[src/rtl/instr_encoder_loader_if.sv]
// rtl/instr_encoder_loader_if.sv - symbolic RV32I operation handshake between a producer and the loader
//
// Ports:
//   InValid      producer -> loader   operation present
//   InReady      loader   -> producer loader accepts an operation this cycle
//   Op           producer -> loader   operation code (0..13 legal, 14/15 illegal)
//   Rd/Rs1/Rs2   producer -> loader   register fields
//   Imm          producer -> loader   signed immediate as a full value (LUI: final upper value)
//   master modport: producer side; slave modport: loader side.
interface instr_encoder_loader_if;
    logic        InValid;
    logic        InReady;
    logic [3:0]  Op;
    logic [4:0]  Rd;
    logic [4:0]  Rs1;
    logic [4:0]  Rs2;
    logic [31:0] Imm;

    modport master (
        output InValid, Op, Rd, Rs1, Rs2, Imm,
        input  InReady
    );

    modport slave (
        input  InValid, Op, Rd, Rs1, Rs2, Imm,
        output InReady
    );
endinterface

[src/rtl/instr_encoder_loader.sv]
// rtl/instr_encoder_loader.sv - encodes symbolic RV32I operations and streams them into instruction memory
//
// Ports:
//   clk, rst_n    clock (rising edge) and asynchronous active-low reset
//   Start         one-cycle pulse, opens a load session (from IDLE or DONE)
//   Finish        one-cycle pulse, closes the session once the last write drains
//   op_if         slave side of the operation handshake (InValid/InReady/Op/Rd/Rs1/Rs2/Imm)
//   MemWE         one-cycle write strobe per encoded word
//   MemAddr       byte address of the write (BASE_ADDR, +4, +8, ...)
//   MemWData      encoded 32-bit instruction
//   Busy          session in LOAD or DRAIN
//   Done          session completed (level, cleared by the next Start)
//   Full          Count has reached DEPTH
//   Count         words written this session
//   ErrIllegal    sticky, an operation was rejected this session
module instr_encoder_loader #(
    parameter int                ADDR_W    = 32,
    parameter logic [ADDR_W-1:0] BASE_ADDR = '0,
    parameter int                DEPTH     = 64
) (
    input  logic                      clk,
    input  logic                      rst_n,
    input  logic                      Start,
    input  logic                      Finish,
    instr_encoder_loader_if.slave     op_if,
    output logic                      MemWE,
    output logic [ADDR_W-1:0]         MemAddr,
    output logic [31:0]               MemWData,
    output logic                      Busy,
    output logic                      Done,
    output logic                      Full,
    output logic [$clog2(DEPTH):0]    Count,
    output logic                      ErrIllegal
);
    localparam int CW = $clog2(DEPTH) + 1;
    localparam logic [CW-1:0] DEPTH_C = CW'(DEPTH);

    localparam logic [1:0] S_IDLE  = 2'd0;
    localparam logic [1:0] S_LOAD  = 2'd1;
    localparam logic [1:0] S_DRAIN = 2'd2;
    localparam logic [1:0] S_DONE  = 2'd3;

    localparam logic [6:0] OPC_R    = 7'b0110011;
    localparam logic [6:0] OPC_I    = 7'b0010011;
    localparam logic [6:0] OPC_LW   = 7'b0000011;
    localparam logic [6:0] OPC_SW   = 7'b0100011;
    localparam logic [6:0] OPC_BEQ  = 7'b1100011;
    localparam logic [6:0] OPC_JAL  = 7'b1101111;
    localparam logic [6:0] OPC_JALR = 7'b1100111;
    localparam logic [6:0] OPC_LUI  = 7'b0110111;

    logic [1:0]        state;
    logic [ADDR_W-1:0] addr;
    logic [CW-1:0]     count;
    logic              err;

    logic              fire;
    logic              legal;
    logic [31:0]       enc;
    logic signed [31:0] simm;
    logic              fits_i;
    logic              fits_b;
    logic              fits_j;
    logic              fits_u;

    assign Full          = (count == DEPTH_C);
    assign op_if.InReady = (state == S_LOAD) && !Full;
    assign Busy          = (state == S_LOAD) || (state == S_DRAIN);
    assign Done          = (state == S_DONE);
    assign Count         = count;
    assign ErrIllegal    = err;
    assign fire          = op_if.InValid && op_if.InReady;

    // Immediate range checks on the full signed value; branch and jump
    // offsets must also be even because bit 0 is not encoded.
    assign simm   = op_if.Imm;
    assign fits_i = (simm >= -32'sd2048) && (simm <= 32'sd2047);
    assign fits_b = (simm >= -32'sd4096) && (simm <= 32'sd4094) && !op_if.Imm[0];
    assign fits_j = (simm >= -32'sd1048576) && (simm <= 32'sd1048574) && !op_if.Imm[0];
    assign fits_u = (op_if.Imm[11:0] == 12'd0);

    always_comb begin
        logic [4:0]  rd;
        logic [4:0]  rs1;
        logic [4:0]  rs2;
        logic [31:0] im;
        rd    = op_if.Rd;
        rs1   = op_if.Rs1;
        rs2   = op_if.Rs2;
        im    = op_if.Imm;
        enc   = 32'd0;
        legal = 1'b0;
        case (op_if.Op)
            4'd0:  begin enc = {7'b0000000, rs2, rs1, 3'b000, rd, OPC_R}; legal = 1'b1; end
            4'd1:  begin enc = {7'b0100000, rs2, rs1, 3'b000, rd, OPC_R}; legal = 1'b1; end
            4'd2:  begin enc = {7'b0000000, rs2, rs1, 3'b111, rd, OPC_R}; legal = 1'b1; end
            4'd3:  begin enc = {7'b0000000, rs2, rs1, 3'b110, rd, OPC_R}; legal = 1'b1; end
            4'd4:  begin enc = {7'b0000000, rs2, rs1, 3'b010, rd, OPC_R}; legal = 1'b1; end
            4'd5:  begin enc = {im[11:0], rs1, 3'b000, rd, OPC_I};    legal = fits_i; end
            4'd6:  begin enc = {im[11:0], rs1, 3'b110, rd, OPC_I};    legal = fits_i; end
            4'd7:  begin enc = {im[11:0], rs1, 3'b111, rd, OPC_I};    legal = fits_i; end
            4'd8:  begin enc = {im[11:0], rs1, 3'b010, rd, OPC_LW};   legal = fits_i; end
            4'd9:  begin enc = {im[11:5], rs2, rs1, 3'b010, im[4:0], OPC_SW}; legal = fits_i; end
            4'd10: begin
                enc   = {im[12], im[10:5], rs2, rs1, 3'b000, im[4:1], im[11], OPC_BEQ};
                legal = fits_b;
            end
            4'd11: begin
                enc   = {im[20], im[10:1], im[11], im[19:12], rd, OPC_JAL};
                legal = fits_j;
            end
            4'd12: begin enc = {im[11:0], rs1, 3'b000, rd, OPC_JALR}; legal = fits_i; end
            4'd13: begin enc = {im[31:12], rd, OPC_LUI};              legal = fits_u; end
            default: begin enc = 32'd0; legal = 1'b0; end
        endcase
    end

    // Count and the address counter advance at acceptance so Full (and hence
    // InReady) already reflects a word whose write is still one cycle away.
    always_ff @(posedge clk or negedge rst_n) begin
        if (!rst_n) begin
            state    <= S_IDLE;
            addr     <= BASE_ADDR;
            count    <= '0;
            err      <= 1'b0;
            MemWE    <= 1'b0;
            MemAddr  <= BASE_ADDR;
            MemWData <= 32'd0;
        end else begin
            MemWE <= 1'b0;
            if (fire) begin
                if (legal) begin
                    MemWE    <= 1'b1;
                    MemWData <= enc;
                    MemAddr  <= addr;
                    addr     <= addr + ADDR_W'(4);
                    count    <= count + CW'(1);
                end else begin
                    err <= 1'b1;
                end
            end
            case (state)
                S_IDLE, S_DONE: begin
                    if (Start) begin
                        state <= S_LOAD;
                        count <= '0;
                        err   <= 1'b0;
                        addr  <= BASE_ADDR;
                    end
                end
                S_LOAD: begin
                    if (Finish) begin
                        state <= S_DRAIN;
                    end
                end
                // Any word accepted alongside Finish is on the write port
                // during this cycle, so one DRAIN cycle always suffices.
                S_DRAIN: state <= S_DONE;
                default: state <= S_IDLE;
            endcase
        end
    end
endmodule

[src/flat_wrapper.sv]
// flat-port wrapper written by rule: the top's interface ports become plain ports
module instr_encoder_loader_flat 
#(
    parameter int                ADDR_W    = 32,
    parameter logic [ADDR_W-1:0] BASE_ADDR = '0,
    parameter int                DEPTH     = 64
)
  (clk, rst_n, Start, Finish, MemWE, MemAddr, MemWData, Busy, Done, Full, Count, ErrIllegal, op_if_InValid, op_if_Op, op_if_Rd, op_if_Rs1, op_if_Rs2, op_if_Imm, op_if_InReady);
  instr_encoder_loader_if op_if_i ();
  input  logic clk;
  input  logic rst_n;
  input  logic Start;
  input  logic Finish;
  output logic MemWE;
  output logic [ADDR_W-1:0] MemAddr;
  output logic [31:0] MemWData;
  output logic Busy;
  output logic Done;
  output logic Full;
  output logic [$clog2(DEPTH):0] Count;
  output logic ErrIllegal;
  input wire logic [$bits(op_if_i.InValid)-1:0] op_if_InValid;
  input wire logic [$bits(op_if_i.Op)-1:0] op_if_Op;
  input wire logic [$bits(op_if_i.Rd)-1:0] op_if_Rd;
  input wire logic [$bits(op_if_i.Rs1)-1:0] op_if_Rs1;
  input wire logic [$bits(op_if_i.Rs2)-1:0] op_if_Rs2;
  input wire logic [$bits(op_if_i.Imm)-1:0] op_if_Imm;
  output wire logic [$bits(op_if_i.InReady)-1:0] op_if_InReady;
  assign op_if_i.InValid = op_if_InValid;
  assign op_if_i.Op = op_if_Op;
  assign op_if_i.Rd = op_if_Rd;
  assign op_if_i.Rs1 = op_if_Rs1;
  assign op_if_i.Rs2 = op_if_Rs2;
  assign op_if_i.Imm = op_if_Imm;
  assign op_if_InReady = op_if_i.InReady;
  instr_encoder_loader #(.ADDR_W(ADDR_W), .BASE_ADDR(BASE_ADDR), .DEPTH(DEPTH)) u_core (.clk(clk), .rst_n(rst_n), .Start(Start), .Finish(Finish), .op_if(op_if_i), .MemWE(MemWE), .MemAddr(MemAddr), .MemWData(MemWData), .Busy(Busy), .Done(Done), .Full(Full), .Count(Count), .ErrIllegal(ErrIllegal));
endmodule
[config.mk]
export PLATFORM = ihp-sg13g2
export DESIGN_NAME = instr_encoder_loader_flat
export DESIGN_NICKNAME = d
export VERILOG_FILES = /design/src/rtl/instr_encoder_loader_if.sv /design/src/rtl/instr_encoder_loader.sv /design/src/flat_wrapper.sv
export SDC_FILE = /design/constraint.sdc
export NUM_CORES = 1
export LEC_CHECK = 0
export ABC_CLOCK_PERIOD_IN_PS = 1600
export BUFFER_PORTS_ARGS = -buffer_cell sg13g2_buf_2
export CELL_PAD_IN_SITES_DETAIL_PLACEMENT = 2
export CELL_PAD_IN_SITES_GLOBAL_PLACEMENT = 2
export CORE_ASPECT_RATIO = 1.25
export CORE_UTILIZATION = 30
export CTS_BUF_LIST = sg13g2_buf_4
export DETAILED_ROUTE_END_ITERATION = 12
export PLACE_DENSITY = 0.66
export SLEW_MARGIN = 10
export SYNTH_ARGS = -nofsm -noshare
export SYNTH_HDL_FRONTEND = slang
export SYNTH_SLANG_ARGS = --single-unit
[constraint.sdc]
create_clock -name clk -period 1.6 [get_ports clk]
set_clock_uncertainty 0.05 [all_clocks]
set_input_delay 0.16 -clock clk [delete_from_list [all_inputs] [get_ports clk]]
set_output_delay 0.16 -clock clk [all_outputs]
set_load 0.02 [all_outputs]
Yosys cells after proc, flatten, opt, wreduce, memory -nomap -nowiden
Cells that the tools add are included.
- output and inout bits: 77
- flip-flop bits (word level): 107
- input port bits: 56
- logic and storage cells: 71
- eq/ne operators: 19
- magnitude comparators: 6
- muxes and demuxes: 19
- reduce and logical (&&, ||, !) cells: 18
- add/subtract/negate cells: 2
- operator list (kind ; number):
    32-bit case mux with 14 select lines ; 1
    32-bit 2-to-1 mux ; 4
    32-bit by 3-bit adder with 32-bit output (second input constant) ; 1
    32-bit by 12-bit >= comparator with 1-bit output (second input constant) ; 1
    32-bit by 13-bit >= comparator with 1-bit output (second input constant) ; 1
    32-bit by 21-bit >= comparator with 1-bit output (second input constant) ; 1
    32-bit by 12-bit less-or-equal comparator with 1-bit output (second input constant) ; 1
    32-bit by 13-bit less-or-equal comparator with 1-bit output (second input constant) ; 1
    32-bit by 21-bit less-or-equal comparator with 1-bit output (second input constant) ; 1
    7-bit 2-to-1 mux ; 4
    4-bit equality test (second input constant) ; 6
    4-bit by 3-bit equality test with 1-bit output (second input constant) ; 4
    12-bit zero test ; 1
    4-bit by 2-bit equality test with 1-bit output (second input constant) ; 2
    7-bit by 1-bit adder with 7-bit output (second input constant) ; 1
    7-bit equality test (second input constant) ; 1
    1-bit logical AND ; 7
    1-bit 2-to-1 mux ; 6
    2-bit case mux with 3 select lines ; 1
    6-bit OR reduction ; 1
    1-bit case mux with 5 select lines ; 1
    5-bit OR reduction ; 1
    2-bit equality test (second input constant) ; 2
    4-bit by 1-bit equality test with 1-bit output (second input constant) ; 1
    9 further kinds ; 13

Longest topological paths before layout
Gate-level depths: netlist of run 1.
- depth in word-level cells: 8
- mapped depth: 10
- gate-level depth less buffers: 6

Worst setup path before layout of run 1
OpenSTA, ideal clock, no wires.
- path kind: reg2reg
- start point: reg u_core.addr[11]
- end point: reg u_core.addr[31]
- library setup time: 0.122 ns
- clock period less this slack: 1.420 ns
- slack: 0.180 ns
- path buffers: 1
- stages on the path, launching flop included: 8
- arrival time: 1.248 ns
- required time: 1.428 ns
- path through: dfrbpq_1 > and4_1 > nand4_1 > or2_1 > or4_1 > buf_4 > nor4_2 > mux2_1
- longest elaborated chain between the ends: 5
- RTL lines (what ; line ; RTL):
    start: declaration ; instr_encoder_loader.sv:53 ; logic [ADDR_W-1:0] addr;
    start signal: assignment ; instr_encoder_loader.sv:136 ; addr <= addr + ADDR_W'(4);
    32-bit by 3-bit adder with 32-bit output (*) ; instr_encoder_loader.sv:136 ;
    32-bit 2-to-1 mux (*) ; instr_encoder_loader.sv:132 ; if (legal) begin
    32-bit 2-to-1 mux (*) ; instr_encoder_loader.sv:131 ; if (fire) begin
    32-bit 2-to-1 mux ; instr_encoder_loader.sv:144 ; if (Start) begin
    32-bit 2-to-1 mux (*) ; instr_encoder_loader.sv:142 ; case (state)
Mark *: on every way between the ends. The rest lies on a longest branch, timed or not.
A chain may end at the register's enable or synchronous reset.

Worst setup path in the final report of run 1
- start point: reg u_core.addr[7]
- end point: reg u_core.addr[31]
The elaborated chain is that of the path after synthesis.

==> results of run 1 <==
## layout make-up
| type | instances | area share |
|---|---|---|
| flip-flops and latches | 102 | 0.398 |
| multi-input cells | 381 | 0.356 |
| repair buffers | 262 | 0.199 |
| inverters | 48 | 0.0210 |
| clock buffers | 17 | 0.0197 |
| clock inverters | 10 | 0.00434 |
| tie cells | 2 | 0.00116 |
## power groups by stage
stage | combinational [uW] | sequential [uW] | clock (uW)
after global routing | 1990 | 4250 | 1130
after detailed placement | 1830 | 4270 | 0
after global placement | 1780 | 4260 | 0
after CTS | 1860 | 4220 | 1050
after floorplan | 802 | 4460 | 0
final | 1830 | 4210 | 998
## synth_stat cells, drive strengths merged (3+ instances only)
cell type	count	area share
a21o	4	0.0049
and2	25	0.022
a21oi	23	0.020
mux2	93	0.16
nand3	14	0.012
dfrbpq	102	0.48
or2	3	0.0026
a22oi	27	0.028
nor4	18	0.025
nand2	28	0.020
nor2b	4	0.0042
nand4	10	0.011
nor3	21	0.019
inv	48	0.025
o21ai	35	0.031
or3	9	0.011
buf	39	0.062
nand3b	5	0.0061
nor2	52	0.037
## logic make-up after synthesis
logic type      after synthesis  share of synthesized area
simple gates                196                      0.179
other cells                   1                   0.000700
buf+inv                      87                     0.0872
xor+xnor                      2                    0.00280
compound gates               90                     0.0853
flops                       102                      0.482
mux                          93                      0.163
## metrics by stage
| step | TNS, ns | util | hold WS (ns) | instances |
|---|---|---|---|---|
| after floorplan | 0 | - | 0.189 | 572 |
| after global placement | -3.66 | 0.360 | 0.230 | 791 |
| after detailed placement | -7.55 | 0.360 | 0.229 | 791 |
| after CTS | 0 | 0.370 | 0.0198 | 820 |
| after global routing | 0 | 0.371 | 0.0327 | 822 |
| final | 0 | 0.371 | 0.0623 | 822 |
## path summary, 6_finish.rpt
| kind | start | end | slack (ns) |
|---|---|---|---|
| max | u_core.addr[7] | u_core.addr[31] | 0.11 |
| min | Finish | u_core.state[0] | 0.06 |
| max reg2reg | u_core.addr[7] | u_core.addr[31] | 0.11 |
| min reg2reg | u_core.ErrIllegal | u_core.ErrIllegal | 0.24 |
| max in group asynchronous | rst_n | u_core.MemWData[28] | 0.93 |
| min in group asynchronous | rst_n | u_core.addr[29] | 0.07 |
## routing by layer
layer	share of wire	global-route usage	wire length, microns	up-vias
Metal5	0	0	0	-
Metal4	0.025	0.000629	666	0
Metal3	0.41	0.108	10900	63
Metal2	0.56	0.191	14900	2374
Metal1	-	-	-	2565
## sequential cells by signal, summed over array words and instances, names as in the netlist
register,count
u_core.state,2
u_core.ErrIllegal,1
u_core.MemWE,1
u_core.MemWData,31
u_core.addr,30
u_core.MemAddr,30
u_core.Count,7
## worst register-to-register path, delay by kind of cell (launching register included)
family	cells	stage delay (ns)
simple gates	5	0.85
buf+inv	1	0.11
flops	1	0.19
mux	1	0.18
## what timing repair did
action | in CTS | in global routing
hold endpoints to repair | 1 | 0
resized for setup | 0 | 3
setup buffers | 0 | 2
hold buffers | 2 | 0
setup endpoints to repair | 0 | 6
==> results.cfg, run 1 <==
[setup_path]
crit_buf_inv = 1
rr_worst_depth = 7
crit_chain = and4_1 -> nand4_1 -> buf_4 -> or2_1 -> or4_1 -> nor4_2 -> mux2_1
cp.required_ns = 1.74
worstPathMaxFanout = 5
crit_cells = 7
end_kind = flop
crit_path_max_incr_delay_ns = 0.25
cp_slowest_cell = or4_1
critical_path_class = flop to flop
arrival_ns = 1.63
critPathTopFamily = simple AND/OR/NAND/NOR gates
setup.worst_path.start_class = flop

[timing]
min_period_over_period = 0.930
slew_viol_final = 0
setup_violations = 0
fanout_violations = 1
min_period_ns = 1.49
rsz0062_at_grt = no
setup_ws_ns = 0.112
final_hold_viol_count = 0
worstMarginPinSlew_ns = 0.267
maxSlewHeadroom = 0.894
fmax_mhz = 672

[detailed_routing]
ant_nets = 0
dr.pass1.iters = 4
drc = 0
via_count = 5002
drtIter0Drc = 235
drt_wl_total_mm = 26.5
routedWlPerCell_microns = 32.3
avgViaCountPerCell = 6.09

[layout]
n_fill_cell = 2309
area.growth.synth_to_final_pct = 21.0
nets = 870
final_common_cell = buf_2
final_cell_mix = buf_2 (148), dfrbpq_1 (102), buf_1 (95), mux2_1 (92), inv_1 (57)
diodes = 0
sequential_cell_area_sq_um = 5000
final_layout_size_suffix_gt1_frac = 0.241
multi_input_area_sq_um = 4470
postLayoutCellArea_sq_um = 12500

[placed_design]
routabilityCongestion = 0.516
portBuffers = 130
placed_cell_area_sq_um = 12200
dp_slack_ns = -0.175
place_hpwl_mm = 22.1

[floorplan]
die_h_microns = 243
fp.dieArea_sq_um = 48900
nWellTaps = 0
initial_core_util = 0.307
die_x_microns = 201
rows = 54
coreArea_sq_um = 33800
ioPinCount = 133

[logic_synthesis]
synth_cell_type_count = 38
yosys_warnings = 1
syn_area_sq_um = 10400
synthFlopType = dfrbpq_1
synth-seq-area-share = 0.482
avgSynthCellArea_sq_um = 18.2
syn-instance-count = 571
synth_seq_cells = 102

[pwr]
total_power_uw = 7030
intPower_uw = 5260
seqPwrFrac = 0.599
power_frac_clock = 0.142
power_switching_share = 0.252
p_sw_uw = 1780
comb_power_share = 0.259
peakVddDrop_mv = 4.06
power_density_nw_per_um2 = 561
power_leakage_uw = 1.37

[min_path]
holdCritPathClass = input pin to flop
holdPathStages = 4

[grt]
antenna_found_initial = 0
grt_usage = 0.0729
grt_pass1_wl_mm = 40.5
grt_pass1_vias = 5609
grt.overflow.total = 0
grt_max_degree = 17

[clock_network]
h-tree-depth = 4
clk_pin_slew_ns = 0.05
cts_max_path_buffers = 2
cts_sinks = 102
cts_buffers = 17
cts_tree = built
clk_latency_ns = 0.30
cts_root_buf = buf_4

[flow_run]
drv_cap = 0

[outcome]
outcome = finished with violations
violations = max-fanout violations
(Power assumes the default switching activity.)
==> run 2, diff against run 1 <==
- ABC_CLOCK_PERIOD_IN_PS: 1600 -> 1300
- PLACE_DENSITY: 0.66 -> 0.69
- clock period: 1.6 -> 1.3 ns (I/O delays scaled with it)
==> results.cfg, run 2 (same netlist as run 1, synthesis figures left out) <==
[outcome]
outcome = finished with violations
violations = max-fanout violations, negative setup slack

[layout]
final_common_cell = buf_1
final_layout_size_suffix_gt1_frac = 0.296
n_fill_cell = 2232
largest_register_ffs = 31
diodes = 0
final_cell_mix = buf_1 (158), buf_2 (150), mux2_1 (92), dfrbpq_1 (90), inv_1 (62)
nets = 965
largest-register = u_core.MemWData
largestRegisters = u_core.MemWData x31, u_core.MemAddr x30, u_core.addr x30
area.growth.synth_to_final_pct = 36.3
sequential_cell_area_sq_um = 5020
layout.cells.non_filler = 922
final_util = 0.418
multi_input_area_sq_um = 4690
postLayoutCellArea_sq_um = 14100

[pwr]
peakVddDrop_mv = 7.02
total_power_uw = 9050
power_density_nw_per_um2 = 641
power_leakage_uw = 1.30

[timing]
min_period_ns = 1.47
fanout_violations = 1
setup_ws_ns = -0.169
slew_viol_final = 0
min_period_over_period = 1.13
maxSlewHeadroom = 0.879
fmax_mhz = 681
setup_violations = 86
worstMarginPinSlew_ns = 0.304
final_hold_viol_count = 0
rsz0062_at_grt = yes

[detailed_routing]
drtIter0Drc = 258
ant_nets = 0
wl_metal3_mm = 11.8
avgViaCountPerCell = 5.85
drc = 0
wl_metal4_microns = 590
wl_metal2_mm = 16.5
via_count = 5396
dr.pass1.iters = 4
routedWlPerCell_microns = 31.3
drt_wl_total_mm = 28.9

[clock_network]
clk_latency_ns = 0.31
h-tree-depth = 4
cts_root_buf = buf_4
cts_max_path_buffers = 2
cts_sinks = 102
cts_tree = built
clk_pin_slew_ns = 0.06
cts_buffers = 17

[grt]
antenna_found_initial = 0
grt_max_degree = 17
grt_pass1_wl_mm = 42.2
grt_usage = 0.0759
grt.overflow.total = 0
grt_pass1_vias = 5750

[placed_design]
dp_slack_ns = -0.451
dpl.cell_count = 852
routabilityCongestion = 0.506
portBuffers = 130
placed_cell_area_sq_um = 12600
place_hpwl_mm = 22.7

[floorplan]
nWellTaps = 0
initial_core_util = 0.307
coreArea_sq_um = 33800
ioPinCount = 133
die_h_microns = 243
fp.dieArea_sq_um = 48900
rows = 54
die_x_microns = 201

[setup_path]
reg2reg_from = u_core.addr[10]
arrival_ns = 1.62
r2r_end = u_core.addr[20]
rr_worst_depth = 8
end_kind = flop
cp.required_ns = 1.46
critical_path_class = flop to flop
worstPathMaxFanout = 8
setup.worst_path.start_class = flop
rrSetupSlack_ns = -0.17

[min_path]
holdCritPathClass = input pin to flop
holdPathStages = 4
hold_path_end = u_core.MemWData[7]
worstHoldStart = op_if_Rd[0]

[flow_run]
drv_cap = 0
## run 2: cell types whose count changed in the layout (fill, tap and decap cells not counted), moves of 7 or more
| cell | delta |
|---|---|
| nor3_1 | -17 |
| buf_16 | +7 |
| buf_8 | +21 |
| dfrbpq_2 | +12 |
| nor3_2 | +17 |
| buf_1 | +63 |
| dfrbpq_1 | -12 |
## run 2: layer usage
metal / GRT usage / part of all wire / up-vias
Metal2: 0.196 / 0.57 / 2552
Metal4: 0.00180 / 0.020 / 0
Metal1: - / - / 2764
Metal3: 0.114 / 0.41 / 80
Metal5: 0 / 0 / -
## run 2: worst max-delay path by stage
stage                          startpoint              end  cells after the start
after floorplan            u_core.addr[7]  u_core.addr[30]                      7
after global routing      u_core.addr[13]  u_core.addr[30]                      8
after global placement      op_if_Imm[14]  u_core.Count[3]                     10
after detailed placement    op_if_Imm[14]  u_core.Count[5]                     11
final                     u_core.addr[10]  u_core.addr[20]                      8
after CTS                 u_core.addr[17]  u_core.addr[30]                      8
## run 2: layout make-up
class,instances,area share
Sequential cell,102,0.355
Clock buffer,17,0.0175
Clock inverter,15,0.00578
Timing Repair Buffer,357,0.270
Inverter,48,0.0186
Multi-Input combinational cell,381,0.332
Tie cell,2,0.00103
## run 2: stage by stage
| step | TNS [ns] | hold WS, ns |
|---|---|---|
| floorplan | -2.06 | 0.159 |
| global placement | -32.78 | 0.230 |
| detailed placement | -36.75 | 0.234 |
| CTS | -1.10 | 0.00781 |
| global route | -9.81 | 0.00303 |
| finish | -3.93 | 0.0451 |
## run 2: what timing repair did
item	in CTS	in global routing
setup endpoints to repair	87	100
hold endpoints to repair	2	1
hold buffers	2	1
setup buffers	12	25
pin swaps	15	33
resized for setup	30	77
## run 2: critical path, stage by stage (launching register included)
cell,delay (ns)
dfrbpq_1,0.21
and4_1,0.17
nand4_1,0.11
buf_2,0.11
buf_2,0.08
or3_1,0.17
buf_8,0.11
nor4_2,0.16
mux2_1,0.19
## run 2: report_power, final
| part | internal, uW | switching (uW) |
|---|---|---|
| registers | 4980 | 214 |
| clock network | 514 | 764 |
| logic | 1230 | 1350 |
| total | 6730 | 2330 |
==> run 3, diff against run 2 <==
- ABC_CLOCK_PERIOD_IN_PS: 1300 -> unset
- RECOVER_POWER: unset -> 25
==> results.cfg, run 3 (same netlist as run 1, synthesis figures left out) <==
[outcome]
outcome = finished with violations
violations = max-fanout violations, negative setup slack

[flow_run]
drv_cap = 0

[detailed_routing]
avgViaCountPerCell = 5.84
via_count = 5384
dr.pass1.iters = 5
drc = 0
drtIter0Drc = 248
routedWlPerCell_microns = 31.3
drt_wl_total_mm = 28.9
ant_nets = 0

[timing]
maxSlewHeadroom = 0.880
rsz0062_at_grt = yes
slew_viol_final = 0
setup_violations = 84
fanout_violations = 1
fmax_mhz = 680
final_hold_viol_count = 0
setup_ws_ns = -0.170
min_period_ns = 1.47
min_period_over_period = 1.13
worstMarginPinSlew_ns = 0.302

[floorplan]
die_h_microns = 243
rows = 54
coreArea_sq_um = 33800
fp.dieArea_sq_um = 48900
nWellTaps = 0
ioPinCount = 133
initial_core_util = 0.307
die_x_microns = 201

[setup_path]
setup.worst_path.start_class = flop
critical_path_class = flop to flop
worstPathMaxFanout = 8
arrival_ns = 1.63
r2r_end = u_core.addr[20]
end_kind = flop
rrSetupSlack_ns = -0.17
cp.required_ns = 1.46
reg2reg_from = u_core.addr[10]
rr_worst_depth = 8

[clock_network]
cts_tree = built
clk_latency_ns = 0.32
cts_max_path_buffers = 2
cts_buffers = 17
h-tree-depth = 4
cts_sinks = 102
cts_root_buf = buf_4
clk_pin_slew_ns = 0.06

[layout]
largest-register = u_core.MemWData
final_layout_size_suffix_gt1_frac = 0.292
area.growth.synth_to_final_pct = 36.1
sequential_cell_area_sq_um = 5020
final_cell_mix = buf_1 (162), buf_2 (148), mux2_1 (92), dfrbpq_1 (90), inv_1 (62)
diodes = 0
n_fill_cell = 2233
multi_input_area_sq_um = 4690
nets = 965
final_common_cell = buf_1
largest_register_ffs = 31
largestRegisters = u_core.MemWData x31, u_core.MemAddr x30, u_core.addr x30
final_util = 0.417

[placed_design]
routabilityCongestion = 0.506
dp_slack_ns = -0.451
portBuffers = 130
place_hpwl_mm = 22.7

[min_path]
holdCritPathClass = input pin to flop
hold_path_end = u_core.MemWData[7]
worstHoldStart = op_if_Rd[0]
holdPathStages = 4

[grt]
grt_usage = 0.0759
grt.overflow.total = 0
grt_pass1_vias = 5750
grt_max_degree = 17
grt_pass1_wl_mm = 42.2
antenna_found_initial = 0

[pwr]
intPower_uw = 6720
comb_power_share = 0.284
power_frac_clock = 0.141
power_switching_share = 0.257
power_leakage_uw = 1.30
p_sw_uw = 2320
peakVddDrop_mv = 7.03
power_density_nw_per_um2 = 642
seqPwrFrac = 0.574
==> run 3: changes by cell type in the layout (fill, tap and decap cells not counted) <==
cell,delta
buf_8,-1
buf_4,-1
buf_2,-2
buf_1,+4
==> run 3: per-layer routing <==
metal	up-vias	wire (microns)	global-route usage	share of wire
Metal2	2537	16500	0.196	0.57
Metal1	2764	-	-	-
Metal4	0	581	0.00180	0.020
Metal3	83	11800	0.114	0.41
Metal5	-	0	0	0
==> run 3: worst max path at each step <==
stage / from / endpoint / slack [ns] / cells past startpoint
floorplan: u_core.addr[7] / u_core.addr[30] / -0.08 / 7
global placement: op_if_Imm[14] / u_core.Count[3] / -0.40 / 10
detailed placement: op_if_Imm[14] / u_core.Count[5] / -0.45 / 11
CTS: u_core.addr[17] / u_core.addr[30] / -0.15 / 8
global route: u_core.addr[13] / u_core.addr[30] / -0.24 / 8
finish: u_core.addr[10] / u_core.addr[20] / -0.17 / 8
==> run 3: layout make-up <==
type	instances	area share
repair buffers	357	0.269
inverters	48	0.0187
flip-flops and latches	102	0.356
tie cells	2	0.00103
clock buffers	17	0.0175
clock inverters	15	0.00579
multi-input cells	381	0.332
==> run 3: stage by stage <==
step                power (uW)  cells  TNS [ns]  instance area [sq um]  hold slack [ns]
finish                    9050    922     -3.72                  14100           0.0447
global route              9470    922     -9.81                  14100          0.00303
CTS                       8910    898     -1.10                  13200          0.00781
detailed placement        7590    852    -36.75                  12600            0.234
global placement          7490    852    -32.78                  12600            0.230
floorplan                 6490    572     -2.06                  10400            0.159
==> run 3: critical path, stage by stage, from the launching register on <==
cell,delay [ns]
dfrbpq_1,0.21
and4_1,0.17
nand4_1,0.11
buf_2,0.11
buf_2,0.08
or3_1,0.17
buf_8,0.11
nor4_2,0.16
mux2_1,0.19
==> run 3: power groups by stage <==
stage	Clock (uW)	Combinational, uW	Sequential, uW
2_1_floorplan	0	990	5500
3_3_place_gp	0	2240	5250
3_5_place_dp	0	2320	5270
4_1_cts	1320	2390	5200
5_1_grt	1450	2790	5230
6_report	1280	2570	5200
==> run 3: timing repair <==
action | in CTS | in global routing
endpoints found under the hold margin | 2 | 1
setup endpoints to repair | 87 | 100
pin swaps | 15 | 33
setup buffers | 12 | 25
hold buffers | 2 | 1
gates resized for setup | 30 | 77
